==> config.mk <==
export PLATFORM = ihp-sg13g2
export DESIGN_NAME = spi_regif_flat
export DESIGN_NICKNAME = d
export VERILOG_FILES = /design/src/rtl/bdc_pkg.sv /design/src/rtl/spi_regif_if.sv /design/src/rtl/spi_sync.sv /design/src/rtl/spi_regif.sv /design/src/flat_wrapper.sv
export SDC_FILE = /design/constraint.sdc
export NUM_CORES = 1
export LEC_CHECK = 0
export BUFFER_PORTS_ARGS = -buffer_cell sg13g2_buf_2
export CAP_MARGIN = 10
export CORE_MARGIN = 20
export CORE_UTILIZATION = 60
export DETAILED_ROUTE_END_ITERATION = 6
export PLACE_DENSITY = 0.87
export SYNTH_ARGS = -nofsm -noshare
export SYNTH_HDL_FRONTEND = slang
export SYNTH_SLANG_ARGS = --single-unit
==> constraint.sdc <==
create_clock -name clk -period 2.45 [get_ports clk]
set_input_delay 0.1225 -clock clk [delete_from_list [all_inputs] [get_ports clk]]
set_output_delay 0.1225 -clock clk [all_outputs]
set_load 0.01 [all_outputs]
==> src/rtl/bdc_pkg.sv <==
// Shared constants and types for the motor-controller SPI register front end.
package bdc_pkg;

   // Command byte field positions
   localparam int RW_BIT     = 7;
   localparam int ADDR_MSB   = 6;
   localparam int ADDR_LSB   = 3;

   // SCLK rising edges per transaction: command byte + data byte
   localparam int FRAME_BITS = 16;

   // Register-file address map
   localparam logic [3:0] PWM0  = 4'h0;
   localparam logic [3:0] CFG   = 4'h2;
   localparam logic [3:0] PWM1  = 4'h4;
   localparam logic [3:0] PWM2  = 4'h8;
   localparam logic [3:0] HWCFG = 4'hd;
   localparam logic [3:0] WDDIV = 4'he;
   localparam logic [3:0] WDCTL = 4'hf;

   // Deframer states
   typedef enum logic [1:0] {
      IDLE = 2'd0,
      CMD  = 2'd1,
      DATA = 2'd2
   } state_t;

endpackage

==> src/rtl/spi_regif_if.sv <==
// Register-file port between the SPI deframer (master) and the register file (slave).
interface spi_regif_if;

   logic [3:0] regaddr;
   logic [7:0] wrdata;
   logic       wrstb;
   logic       rdstb;
   logic [7:0] rddata;

   modport master (
      output regaddr,
      output wrdata,
      output wrstb,
      output rdstb,
      input  rddata
   );

   modport slave (
      input  regaddr,
      input  wrdata,
      input  wrstb,
      input  rdstb,
      output rddata
   );

endinterface

==> src/rtl/spi_sync.sv <==
// Pin synchronizer with edge pulses. Edges are suppressed until the whole
// chain plus the edge register hold real pin samples, so a pin that is
// already high when reset releases does not look like a rising edge.
module spi_sync #(
   parameter int STAGES = 2
) (
   input  logic clk,
   input  logic resetn,
   input  logic pin,
   output logic level,
   output logic rise,
   output logic fall
);

   logic [STAGES-1:0] sync;
   logic              prev;
   logic [STAGES:0]   primed;

   // Synchronizer chain, edge register and post-reset priming shifter
   // NOTE: non-blocking (<=) so every flop samples the pre-edge value of its
   // neighbour; blocking here would collapse the chain into a single flop.
   always_ff @(posedge clk or negedge resetn) begin
      if (!resetn) begin
         sync   <= '0;
         prev   <= 1'b0;
         primed <= '0;
      end else begin
         sync[0] <= pin;
         for (int i = 1; i < STAGES; i++) begin
            sync[i] <= sync[i-1];
         end
         prev   <= sync[STAGES-1];
         primed <= {primed[STAGES-1:0], 1'b1};
      end
   end

   assign level = sync[STAGES-1];
   assign rise  = primed[STAGES] &  level & ~prev;
   assign fall  = primed[STAGES] & ~level &  prev;

endmodule

==> src/rtl/spi_regif.sv <==
// SPI slave front end: deframes 16-bit command+data transactions from the
// oversampled SPI pins and drives the register-file port; returns read data
// on miso during the data byte.
module spi_regif
   import bdc_pkg::*;
#(
   parameter int FRAME_BITS  = bdc_pkg::FRAME_BITS,
   parameter int SYNC_STAGES = 2
) (
   input  logic             clk,
   input  logic             resetn,
   input  logic             sclk,
   input  logic             ss,
   input  logic             mosi,
   output logic             miso,
   output logic             misooe,
   output logic             frmerr,
   spi_regif_if.master      bus
);

   localparam int CNT_W = $clog2(FRAME_BITS);
   localparam logic [CNT_W-1:0] CMD_LAST   = CNT_W'(FRAME_BITS/2 - 1);
   localparam logic [CNT_W-1:0] FRAME_LAST = CNT_W'(FRAME_BITS - 1);

   logic sclk_rise, sclk_fall, sclk_level_unused;
   logic ss_rise, ss_fall, ss_level_unused;
   logic mosi_level, mosi_rise_unused, mosi_fall_unused;

   spi_sync #(.STAGES(SYNC_STAGES)) u_sync_sclk (
      .clk    (clk),
      .resetn (resetn),
      .pin    (sclk),
      .level  (sclk_level_unused),
      .rise   (sclk_rise),
      .fall   (sclk_fall)
   );

   spi_sync #(.STAGES(SYNC_STAGES)) u_sync_ss (
      .clk    (clk),
      .resetn (resetn),
      .pin    (ss),
      .level  (ss_level_unused),
      .rise   (ss_rise),
      .fall   (ss_fall)
   );

   spi_sync #(.STAGES(SYNC_STAGES)) u_sync_mosi (
      .clk    (clk),
      .resetn (resetn),
      .pin    (mosi),
      .level  (mosi_level),
      .rise   (mosi_rise_unused),
      .fall   (mosi_fall_unused)
   );

   state_t           state;
   logic [CNT_W-1:0] cnt;
   logic [7:0]       rx_sh;
   logic [7:0]       tx_sh;
   logic             rd_flag;
   logic [3:0]       regaddr;
   logic [7:0]       wrdata;
   logic             wrstb;
   logic             rdstb;
   logic [7:0]       rx_next;

   // Shifter contents after taking in the current mosi bit, LSB in
   assign rx_next = {rx_sh[6:0], mosi_level};

   // Deframer FSM: bit counter, shifters, register-port strobes and miso
   always_ff @(posedge clk or negedge resetn) begin
      if (!resetn) begin
         state   <= IDLE;
         cnt     <= '0;
         rx_sh   <= '0;
         tx_sh   <= '0;
         rd_flag <= 1'b0;
         regaddr <= '0;
         wrdata  <= '0;
         wrstb   <= 1'b0;
         rdstb   <= 1'b0;
         frmerr  <= 1'b0;
         miso    <= 1'b0;
         misooe  <= 1'b0;
      end else begin
         wrstb  <= 1'b0;
         rdstb  <= 1'b0;
         frmerr <= 1'b0;
         if (ss_fall) begin
            // A nonzero count means the master quit mid-frame
            frmerr <= (cnt != '0);
            state  <= IDLE;
            cnt    <= '0;
            rx_sh  <= '0;
            miso   <= 1'b0;
            misooe <= 1'b0;
         end else begin
            case (state)
               IDLE: begin
                  if (ss_rise) state <= CMD;
               end
               CMD, DATA: begin
                  if (sclk_rise) begin
                     rx_sh <= rx_next;
                     if (cnt == FRAME_LAST) begin
                        cnt    <= '0;
                        state  <= CMD;
                        miso   <= 1'b0;
                        misooe <= 1'b0;
                        if (!rd_flag) begin
                           wrdata <= rx_next;
                           wrstb  <= 1'b1;
                        end
                     end else begin
                        cnt <= cnt + 1'b1;
                        if (cnt == CMD_LAST) begin
                           state   <= DATA;
                           regaddr <= rx_next[ADDR_MSB:ADDR_LSB];
                           rd_flag <= rx_next[RW_BIT];
                           rdstb   <= rx_next[RW_BIT];
                        end
                     end
                  end else if (sclk_fall && state == DATA && rd_flag) begin
                     miso   <= tx_sh[7];
                     tx_sh  <= {tx_sh[6:0], 1'b0};
                     misooe <= 1'b1;
                  end else if (rdstb) begin
                     // Register file answers the cycle after the strobe
                     tx_sh <= bus.rddata;
                  end
               end
               default: state <= IDLE;
            endcase
         end
      end
   end

   assign bus.regaddr = regaddr;
   assign bus.wrdata  = wrdata;
   assign bus.wrstb   = wrstb;
   assign bus.rdstb   = rdstb;

endmodule
==> src/flat_wrapper.sv <==
// flat-port wrapper written by rule: the top's interface ports become plain ports
module spi_regif_flat import bdc_pkg::*;
#(
   parameter int FRAME_BITS  = bdc_pkg::FRAME_BITS,
   parameter int SYNC_STAGES = 2
)
  (clk, resetn, sclk, ss, mosi, miso, misooe, frmerr, bus_regaddr, bus_wrdata, bus_wrstb, bus_rdstb, bus_rddata);
  spi_regif_if bus_i ();
  input  logic clk;
  input  logic resetn;
  input  logic sclk;
  input  logic ss;
  input  logic mosi;
  output logic miso;
  output logic misooe;
  output logic frmerr;
  output wire logic [$bits(bus_i.regaddr)-1:0] bus_regaddr;
  output wire logic [$bits(bus_i.wrdata)-1:0] bus_wrdata;
  output wire logic [$bits(bus_i.wrstb)-1:0] bus_wrstb;
  output wire logic [$bits(bus_i.rdstb)-1:0] bus_rdstb;
  input wire logic [$bits(bus_i.rddata)-1:0] bus_rddata;
  assign bus_regaddr = bus_i.regaddr;
  assign bus_wrdata = bus_i.wrdata;
  assign bus_wrstb = bus_i.wrstb;
  assign bus_rdstb = bus_i.rdstb;
  assign bus_i.rddata = bus_rddata;
  spi_regif #(.FRAME_BITS(FRAME_BITS), .SYNC_STAGES(SYNC_STAGES)) u_core (.clk(clk), .resetn(resetn), .sclk(sclk), .ss(ss), .mosi(mosi), .miso(miso), .misooe(misooe), .frmerr(frmerr), .bus(bus_i));
endmodule
==> flow_metrics.py, run 1 <==
metrics = {
    "run_status": {
        "outcome": "completed",
    },
    "pwr": {
        "power_leakage_nw": 135,
        "power_density_mw_per_mm2": 363,
        "vdd_drop_max_mv": 1.69,
    },
    "worst_setup_path": {
        "crit_buf_inv": 1,
        "path_class": "register to register",
        "cp_top_family": "simple AND/OR/NAND/NOR gates",
        "worstRegToRegCells": 5,
        "critPathMaxFanout": 7,
        "regToRegEndpoint": "u_core.bus.wrdata[1]",
        "critPathSlowestCell": "nor4_2",
        "end_kind": "register",
        "start_kind": "register",
        "worst_ep_required_time_ns": 2.56,
        "crit_arrival_ns": 1.56,
        "reg2reg_slack_ns": 1.01,
        "r2r_start": "u_core.u_sync_sclk.sync[1]",
        "cp_cell_sequence": "nand3b_1 -> or2_1 -> nor4_2 -> buf_1 -> mux2_1",
        "crit_path_max_incr_delay_ns": 0.26,
    },
    "die": {
        "core_sq_mm": 0.00599,
        "taps": 0,
        "dieHeight_microns": 120,
        "io_pins": 30,
        "chipWidth_microns": 120,
        "start_util_pct": 63.5,
        "rows": 20,
        "design.die.area_sq_mm": 0.0143,
    },
    "global_routing": {
        "antenna_found_initial": 0,
        "grt_first_pass_wirelength_microns": 9100,
        "grt_busiest_layer": "Metal2",
        "grt_use_metal4_pct": 0,
        "metal3_usage_pct": 8.81,
        "overflow": 0,
        "grt_pass1_vias": 1398,
        "grt_usage_pct": 5.90,
        "grt_util_metal2_pct": 15.7,
        "grt_start_max_net_pins": 9,
    },
    "final_layout": {
        "syn_to_final_growth_pct": 12.2,
        "nNetsFinal": 226,
        "diodes": 0,
        "fin_area_sq_mm": 0.00427,
        "drive_gt1_share_pct": 19.8,
    },
    "logic_synthesis": {
        "ys_seq_elements": 50,
        "yosysWarningCount": 1,
        "synthTopCellsByArea": "dfrbpq_1 (64%), mux2_1 (13%), nand2_1 (2.9%)",
        "syn_area_per_cell_sq_um": 23.1,
        "synth_area_leader_cell": "dfrbpq_1",
        "syn-cell-area_sq_mm": 0.00380,
        "synth_flop_cell": "dfrbpq_1",
        "syn_inst": 165,
        "synth_top_area_share_pct": 64.4,
        "syn_nets": 178,
        "yosysSeqAreaShare_pct": 64.4,
        "synth_cell_types": 31,
    },
    "clock_tree": {
        "tritoncts": "built",
        "insertion_delay_ns": 0.23,
        "cts_buffer_depth": 2,
        "postCtsSetupRepairBufs": 0,
        "cts.clk_slew.worst_paths_ns": 0.05,
        "cts-root-buf": "buf_4",
        "cts.sinks": 50,
        "numCtsBuffers": 9,
        "htree_levels": 3,
    },
    "hold_path": {
        "whs_endpoint": "u_core.tx_sh[0]",
        "hold_depth": 3,
        "holdCritStartpoint": "bus_rddata[0]",
        "hold_path_class": "input port to register",
    },
    "drt": {
        "routed-via-count": 1337,
        "first_iter_violations": 73,
        "wl_per_cell_microns": 26.2,
        "post-route-drc-count": 0,
        "ant_nets": 0,
        "finalWirelength_microns": 5690,
        "dr.pass1.iters": 4,
        "via_per_inst": 6.16,
    },
    "sta": {
        "period_needed_ns": 1.44,
        "fmax_mhz": 694,
        "drv_fanout": 0,
        "finalHoldViolCount": 0,
        "fin_setup_tns_ns": 0,
        "setup_viol": 0,
        "drv_slew": 0,
        "rsz0062_at_grt": "false",
        "clock_skew_ns": 0.00244,
        "max_slew_margin_pct": 78.9,
        "worstMarginPinSlew_ns": 0.529,
        "fin_crit_sh_pct": 58.8,
    },
    "placement": {
        "finalWeightedCongestion": 0.488,
        "io_buffers": 29,
        "place_area_sq_mm": 0.00406,
        "dp_hpwl_microns": 4450,
    },
    "flow_run": {
        "drv_cap": 0,
    },
}
## synthesized netlist by cell type (2+ instances only)
library cell / instances
xor2_1: 2
nor2_1: 7
buf_8: 2
a21oi_1: 10
nor4_1: 2
buf_4: 2
xnor2_1: 5
a22oi_1: 2
dfrbpq_1: 50
and2_1: 2
nand2_1: 15
nor3_1: 6
nor2_2: 2
nor2b_1: 4
nand4_1: 2
o21ai_1: 3
mux2_1: 27
nand3b_1: 3
buf_1: 2
inv_1: 6
## layer usage
| layer | up-vias | wire, microns | share of wire [%] |
|---|---|---|---|
| Metal1 | 703 | - | - |
| Metal5 | - | 0 | 0 |
| Metal4 | 0 | 150 | 2.6 |
| Metal2 | 602 | 3200 | 56 |
| Metal3 | 32 | 2340 | 41 |
## area by class of cell
type	count	area [sq um]
Fill cell	253	1720
Clock buffer	9	131
Inverter	6	32.7
Sequential cell	50	2450
Tie cell	1	7.26
Clock inverter	6	32.7
Timing Repair Buffer	44	399
Multi-Input combinational cell	101	1220
## worst min-delay path, stage by stage
cell     delay, ns
buf_2         0.06
nor2b_1       0.07
mux2_1        0.11
## worst max path at each step
stage                                 startpoint              endpoint  slack [ns]  cells after the start
floorplan                        u_core.state[0]  u_core.bus.wrdata[3]        1.41                      5
global placement    u_core.u_sync_sclk.primed[2]  u_core.bus.wrdata[1]        1.10                      5
detailed placement    u_core.u_sync_sclk.sync[1]  u_core.bus.wrdata[1]        1.02                      5
CTS                   u_core.u_sync_sclk.sync[1]  u_core.bus.wrdata[1]        1.00                      5
global route        u_core.u_sync_sclk.primed[2]  u_core.bus.wrdata[1]        0.88                      5
finish                u_core.u_sync_sclk.sync[1]  u_core.bus.wrdata[1]        1.01                      5
## sequential cells by signal (all words and copies together) (netlist names), 2 cells and up
name / cells
u_core.bus.wrdata: 8
u_core.tx_sh: 8
u_core.rx_sh: 7
u_core.bus.regaddr: 4
u_core.cnt: 4
u_core.u_sync_sclk.primed: 3
u_core.state: 2
u_core.u_sync_mosi.sync: 2
u_core.u_sync_sclk.sync: 2
u_core.u_sync_ss.sync: 2
## per-stage QoR
step	utilization [%]	total power, mW	hold slack (ns)	setup slack [ns]	cells
floorplan	-	1.22	0.155	1.41	165
CTS	71.3	1.56	0.147	1.00	217
global route	71.3	1.59	0.144	0.885	217
finish	71.3	1.55	0.153	1.01	217
global placement	67.7	1.25	0.186	1.10	199
detailed placement	67.7	1.25	0.186	1.02	199
## report_power, final
part,total [mW],switching [mW],internal (mW)
clock,0.310,0.167,0.142
sequential,1.16,0.0229,1.14
combinational,0.0821,0.0433,0.0388
## kinds of logic after synthesis
family | share of synthesized area, %
flops | 64.4
xor+xnor | 2.67
other cells | 0.191
mux | 12.9
simple gates | 12.4
buf+inv | 3.48
compound gates | 4.00
## placed cells by master, fill, tap and decap left out
master and n:
xnor2_1 5, buf_1 12, xor2_1 2, nor2b_1 4
and3_1 1, and2_1 2, dlygate4sd3_1 3, nand4_1 2
tiehi 1, nand2_2 1, or2_1 1, nor3_1 6
nand3b_1 3, dfrbpq_1 50, nor2b_2 1, inv_1 12
o21ai_1 3, buf_2 29, a21oi_1 10, a22oi_1 2
nand3_1 1, nor4_1 2, buf_4 9, mux2_1 27
nand2b_1 1, nor2_1 7, nand2_1 15, nor2_2 2
a21o_1 1, nor4_2 1, and4_1 1
## repair_timing
item	CTS	global route
gates resized for setup	0	0
endpoints found under the hold margin	3	0
endpoints found under the setup margin	0	0
hold buffers	3	0
No activity file was read; power rests on OpenSTA's default activity.
==> inputs of run 2 (changes only) <==
CORE_UTILIZATION = 56   (was 60)
PLACE_DENSITY = 0.82   (was 0.87)
clock period = 1.5 ns   (was 2.45 ns; I/O delays follow)
==> flow_metrics.py, run 2 (synthesis results as in run 1) <==
metrics = {
    "final_layout": {
        "syn_to_final_growth_pct": 12.7,
        "multiInputGateArea_sq_mm": 0.00122,
        "final_cell_mix": "dfrbpq_1 (50), buf_2 (29), mux2_1 (27)",
        "fin_area_sq_mm": 0.00429,
        "num-fill-cells": 306,
        "diodes": 0,
        "regArea_sq_mm": 0.00245,
        "mostFrequentLayoutCell": "dfrbpq_1",
        "drive_gt1_share_pct": 19.5,
        "nNetsFinal": 229,
        "reg_top3": "u_core.bus.wrdata: 8 flops, u_core.tx_sh: 8 flops, u_core.rx_sh: 7 flops",
    },
    "drt": {
        "dr_wl_metal3_microns": 2390,
        "routed-via-count": 1363,
        "ant_nets": 0,
        "via_per_inst": 6.20,
        "wl_metal2_microns": 3160,
        "post-route-drc-count": 0,
        "finalWirelength_microns": 5660,
        "dr.pass1.iters": 4,
        "first_iter_violations": 85,
        "wl_per_cell_microns": 25.7,
        "wl_metal4_microns": 103,
    },
    "sta": {
        "rsz0062_at_grt": "false",
        "fmax_mhz": 763,
        "clock_skew_ns": 0.00335,
        "fin_crit_sh_pct": 87.4,
        "max_slew_margin_pct": 80.6,
        "finalHoldViolCount": 0,
        "worstMarginPinSlew_ns": 0.485,
        "period_needed_ns": 1.31,
        "drv_slew": 0,
        "fin_setup_tns_ns": 0,
        "whs_ns": 0.0652,
        "drv_fanout": 0,
        "setup_ws_ns": 0.189,
        "setup_viol": 0,
    },
    "pwr": {
        "intPower_mw": 2.15,
        "p_sw_share_pct": 15.7,
        "switching_power_uw": 400,
        "vdd_drop_max_mv": 5.65,
        "pwr-share-comb_pct": 5.4,
        "pwr-share-clk_pct": 20.4,
        "power_leakage_nw": 165,
        "seqPwrFrac_pct": 74.2,
        "power_density_mw_per_mm2": 595,
        "power_mw": 2.55,
    },
    "die": {
        "chipWidth_microns": 122,
        "taps": 0,
        "rows": 21,
        "io_pins": 30,
        "dieHeight_microns": 122,
        "design.die.area_sq_mm": 0.0150,
        "start_util_pct": 58.4,
        "core_sq_mm": 0.00652,
    },
    "worst_setup_path": {
        "end_kind": "register",
        "crit_arrival_ns": 1.43,
        "r2r_start": "u_core.state[1]",
        "path_class": "register to register",
        "regToRegEndpoint": "u_core.tx_sh[2]",
        "start_kind": "register",
        "worst_ep_required_time_ns": 1.61,
        "worstRegToRegCells": 5,
        "critPathMaxFanout": 8,
        "reg2reg_slack_ns": 0.19,
    },
    "clock_tree": {
        "cts-root-buf": "buf_4",
        "postCtsSetupRepairBufs": 0,
        "insertion_delay_ns": 0.23,
        "cts_buffer_depth": 2,
        "cts.sinks": 50,
        "numCtsBuffers": 9,
        "tritoncts": "built",
        "htree_levels": 3,
        "cts.clk_slew.worst_paths_ns": 0.05,
    },
    "global_routing": {
        "grt_pass1_vias": 1356,
        "antenna_found_initial": 0,
        "grt_start_max_net_pins": 9,
        "grt_first_pass_wirelength_microns": 8800,
        "overflow": 0,
        "grt_usage_pct": 5.36,
    },
    "placement": {
        "finalWeightedCongestion": 0.516,
        "place_area_sq_mm": 0.00408,
        "dp_slack_ns": 0.203,
        "io_buffers": 29,
        "dp_hpwl_microns": 4330,
    },
    "flow_run": {
        "drv_cap": 0,
    },
    "run_status": {
        "outcome": "completed",
    },
    "hold_path": {
        "hold_path_class": "input port to async pin",
    },
}
==> run 2: changes by cell type in the layout (fill, tap and decap cells not counted), sizes merged <==
cell / change
buf: +3
==> run 2: critical path: stages, from the launching register on <==
cell and delay [ns]:
dfrbpq_1 0.25, nor2b_2 0.16, and4_1 0.23, buf_1 0.23, mux2_1 0.22, mux2_1 0.12
==> run 2: stage by stage <==
stage               cells  utilization, %
CTS                   220            65.8
detailed placement    202            62.6
global route          220            65.8
floorplan             165               -
global placement      202            62.6
finish                220            65.8
==> run 2: timing repair <==
| item | 4_1_cts | 5_1_grt |
|---|---|---|
| hold buffers | 3 | 0 |
| endpoints found under the hold margin | 3 | 0 |
| resized for setup | 0 | 0 |
==> run 2: area by class of cell <==
class                           instances  area share (%)
Timing Repair Buffer                   47            9.81
Sequential cell                        50            57.1
Multi-Input combinational cell        101            28.3
Clock buffer                            9            3.05
Tie cell                                1           0.169
Inverter                                6           0.761
Clock inverter                          6           0.761
==> run 2: layer usage <==
metal	vias up	track usage [%]	part of all wire, %
Metal5	-	0	0
Metal4	0	0	1.8
Metal3	25	7.83	42
Metal2	629	14.5	56
Metal1	709	-	-
==> run 2: how the worst max path moves through the flow <==
| stage | startpoint | endpoint | slack (ns) | cells after the start |
|---|---|---|---|---|
| 6_report | u_core.state[1] | u_core.tx_sh[2] | 0.19 | 5 |
| 5_1_grt | u_core.state[1] | u_core.tx_sh[2] | 0.11 | 5 |
| 4_1_cts | u_core.state[1] | u_core.tx_sh[2] | 0.19 | 5 |
| 3_5_place_dp | u_core.state[1] | u_core.tx_sh[2] | 0.20 | 5 |
| 3_3_place_gp | u_core.u_sync_sclk.primed[2] | u_core.tx_sh[3] | 0.28 | 5 |
| 2_1_floorplan | u_core.state[0] | u_core.bus.wrdata[3] | 0.46 | 5 |
==> run 2: power groups by stage <==
stage / clock (mW) / sequential [mW] / combinational, mW
detailed placement: 0 / 1.92 / 0.131
CTS: 0.537 / 1.89 / 0.137
global placement: 0 / 1.91 / 0.124
global route: 0.584 / 1.89 / 0.153
finish: 0.521 / 1.89 / 0.137
floorplan: 0 / 1.91 / 0.0805
==> inputs of run 3 (changes only) <==
CORE_UTILIZATION = 50   (was 56)
PLACE_DENSITY = 0.74   (was 0.82)
clock period = 1.55 ns   (was 1.5 ns; I/O delays follow)
==> flow_metrics.py, run 3 (synthesis results as in run 1) <==
metrics = {
    "run_status": {
        "outcome": "completed",
    },
    "die": {
        "chipWidth_microns": 127,
        "design.die.area_sq_mm": 0.0162,
        "rows": 22,
        "dieHeight_microns": 127,
        "taps": 0,
        "io_pins": 30,
        "start_util_pct": 52.7,
        "core_sq_mm": 0.00722,
    },
    "worst_setup_path": {
        "start_kind": "register",
        "crit_path_max_incr_delay_ns": 0.26,
        "critPathMaxFanout": 7,
        "reg2reg_slack_ns": 0.21,
        "crit_arrival_ns": 1.45,
        "end_kind": "register",
        "path_class": "register to register",
        "critPathSlowestCell": "nand3b_1",
        "regToRegEndpoint": "u_core.bus.wrdata[6]",
        "r2r_start": "u_core.u_sync_sclk.primed[2]",
        "worst_ep_required_time_ns": 1.66,
        "cp_cell_sequence": "nand3b_1 -> or2_1 -> nor4_2 -> buf_1 -> mux2_1",
        "worstRegToRegCells": 5,
    },
    "global_routing": {
        "grt_start_max_net_pins": 9,
        "grt_first_pass_wirelength_microns": 9080,
        "overflow": 0,
        "grt_usage_pct": 5.23,
        "antenna_found_initial": 0,
        "grt_pass1_vias": 1432,
    },
    "sta": {
        "drv_fanout": 0,
        "period_needed_ns": 1.34,
        "fmax_mhz": 747,
        "finalHoldViolCount": 0,
        "fin_crit_sh_pct": 86.4,
        "rsz0062_at_grt": "false",
        "drv_slew": 0,
        "setup_viol": 0,
        "max_slew_margin_pct": 77.4,
        "fin_setup_tns_ns": 0,
        "clock_skew_ns": 0.00707,
        "worstMarginPinSlew_ns": 0.566,
    },
    "clock_tree": {
        "postCtsResizedCells": 0,
        "hold_buffers": 3,
        "cts.clk_slew.worst_paths_ns": 0.05,
        "cts-root-buf": "buf_4",
        "numCtsBuffers": 9,
        "tritoncts": "built",
        "insertion_delay_ns": 0.23,
        "cts.sinks": 50,
        "htree_levels": 3,
        "cts_buffer_depth": 2,
        "postCtsSetupRepairBufs": 0,
    },
    "hold_path": {
        "hold_path_class": "input port to async pin",
    },
    "final_layout": {
        "mostFrequentLayoutCell": "dfrbpq_1",
        "drive_gt1_share_pct": 19.9,
        "diodes": 0,
        "final_cell_mix": "dfrbpq_1 (50), buf_2 (30), mux2_1 (27)",
        "reg_top3": "u_core.bus.wrdata: 8 flops, u_core.tx_sh: 8 flops, u_core.rx_sh: 7 flops",
        "syn_to_final_growth_pct": 13.0,
        "num-fill-cells": 348,
        "fin_area_sq_mm": 0.00430,
        "nNetsFinal": 230,
    },
    "placement": {
        "dp_hpwl_microns": 4290,
        "io_buffers": 29,
        "place_area_sq_mm": 0.00409,
        "finalWeightedCongestion": 0.477,
    },
    "pwr": {
        "power_density_mw_per_mm2": 572,
        "vdd_drop_max_mv": 3.61,
        "pwr-share-clk_pct": 20.3,
        "p_sw_share_pct": 15.4,
        "switching_power_uw": 378,
        "intPower_mw": 2.08,
        "pwr-share-comb_pct": 5.3,
        "seqPwrFrac_pct": 74.4,
        "power_leakage_nw": 211,
    },
    "drt": {
        "ant_nets": 0,
        "finalWirelength_microns": 5610,
        "first_iter_violations": 61,
        "routed-via-count": 1305,
        "wl_per_cell_microns": 25.4,
        "dr.pass1.iters": 4,
        "post-route-drc-count": 0,
        "via_per_inst": 5.90,
    },
    "flow_run": {
        "drv_cap": 0,
    },
}
==> run 3: cell count changes in the layout (fill, tap and decap cells not counted), sizes merged <==
cell	delta
buf	+1
==> run 3: how the worst max path moves through the flow <==
stage	startpoint	to	slack, ns	cells after the start
3_3_place_gp	u_core.u_sync_sclk.primed[2]	u_core.bus.wrdata[3]	0.27	5
4_1_cts	u_core.u_sync_sclk.primed[2]	u_core.bus.wrdata[6]	0.21	5
3_5_place_dp	u_core.u_sync_sclk.primed[2]	u_core.bus.wrdata[6]	0.24	5
6_report	u_core.u_sync_sclk.primed[2]	u_core.bus.wrdata[6]	0.21	5
2_1_floorplan	u_core.state[0]	u_core.bus.wrdata[3]	0.51	5
5_1_grt	u_core.state[1]	u_core.tx_sh[4]	0.10	4
==> run 3: worst max-delay path: cells and delay by family, from the launching register on <==
family / cells / cell delay [ns]
flops: 1 / 0.22
buf+inv: 1 / 0.21
mux: 1 / 0.20
simple gates: 3 / 0.59
==> run 3: stage by stage <==
stage / worst slack [ns] / util, % / instances / hold slack (ns) / power, mW
finish: 0.211 / 59.5 / 221 / 0.0468 / 2.46
global placement: 0.265 / 56.6 / 203 / 0.170 / 1.97
CTS: 0.215 / 59.5 / 221 / 0.0420 / 2.48
floorplan: 0.508 / - / 165 / 0.110 / 1.92
global route: 0.102 / 59.5 / 221 / 0.0277 / 2.54
detailed placement: 0.236 / 56.6 / 203 / 0.169 / 1.98
==> run 3: final cells by class <==
| cell class | count | area (sq um) | area share, % |
|---|---|---|---|
| Sequential cell | 50 | 2450 | 57.0 |
| Clock buffer | 9 | 131 | 3.04 |
| Tie cell | 1 | 7.26 | 0.169 |
| Multi-Input combinational cell | 101 | 1220 | 28.3 |
| Inverter | 6 | 32.7 | 0.760 |
| Timing Repair Buffer | 48 | 430 | 10.0 |
| Clock inverter | 6 | 32.7 | 0.760 |
==> run 3: routing by layer <==
metal   vias up  track usage [%]  routed length (microns)
Metal4        0                0                       96
Metal5        -                0                        0
Metal2      572             14.2                     3190
Metal3       20             7.56                     2320
Metal1      713                -                        -
==> run 3: power by group through the flow <==
stage / registers, mW / logic, mW / clock network, mW
after floorplan: 1.85 / 0.0779 / 0
after global placement: 1.85 / 0.120 / 0
after detailed placement: 1.85 / 0.126 / 0
after CTS: 1.83 / 0.132 / 0.519
after global routing: 1.83 / 0.145 / 0.563
final: 1.83 / 0.131 / 0.499
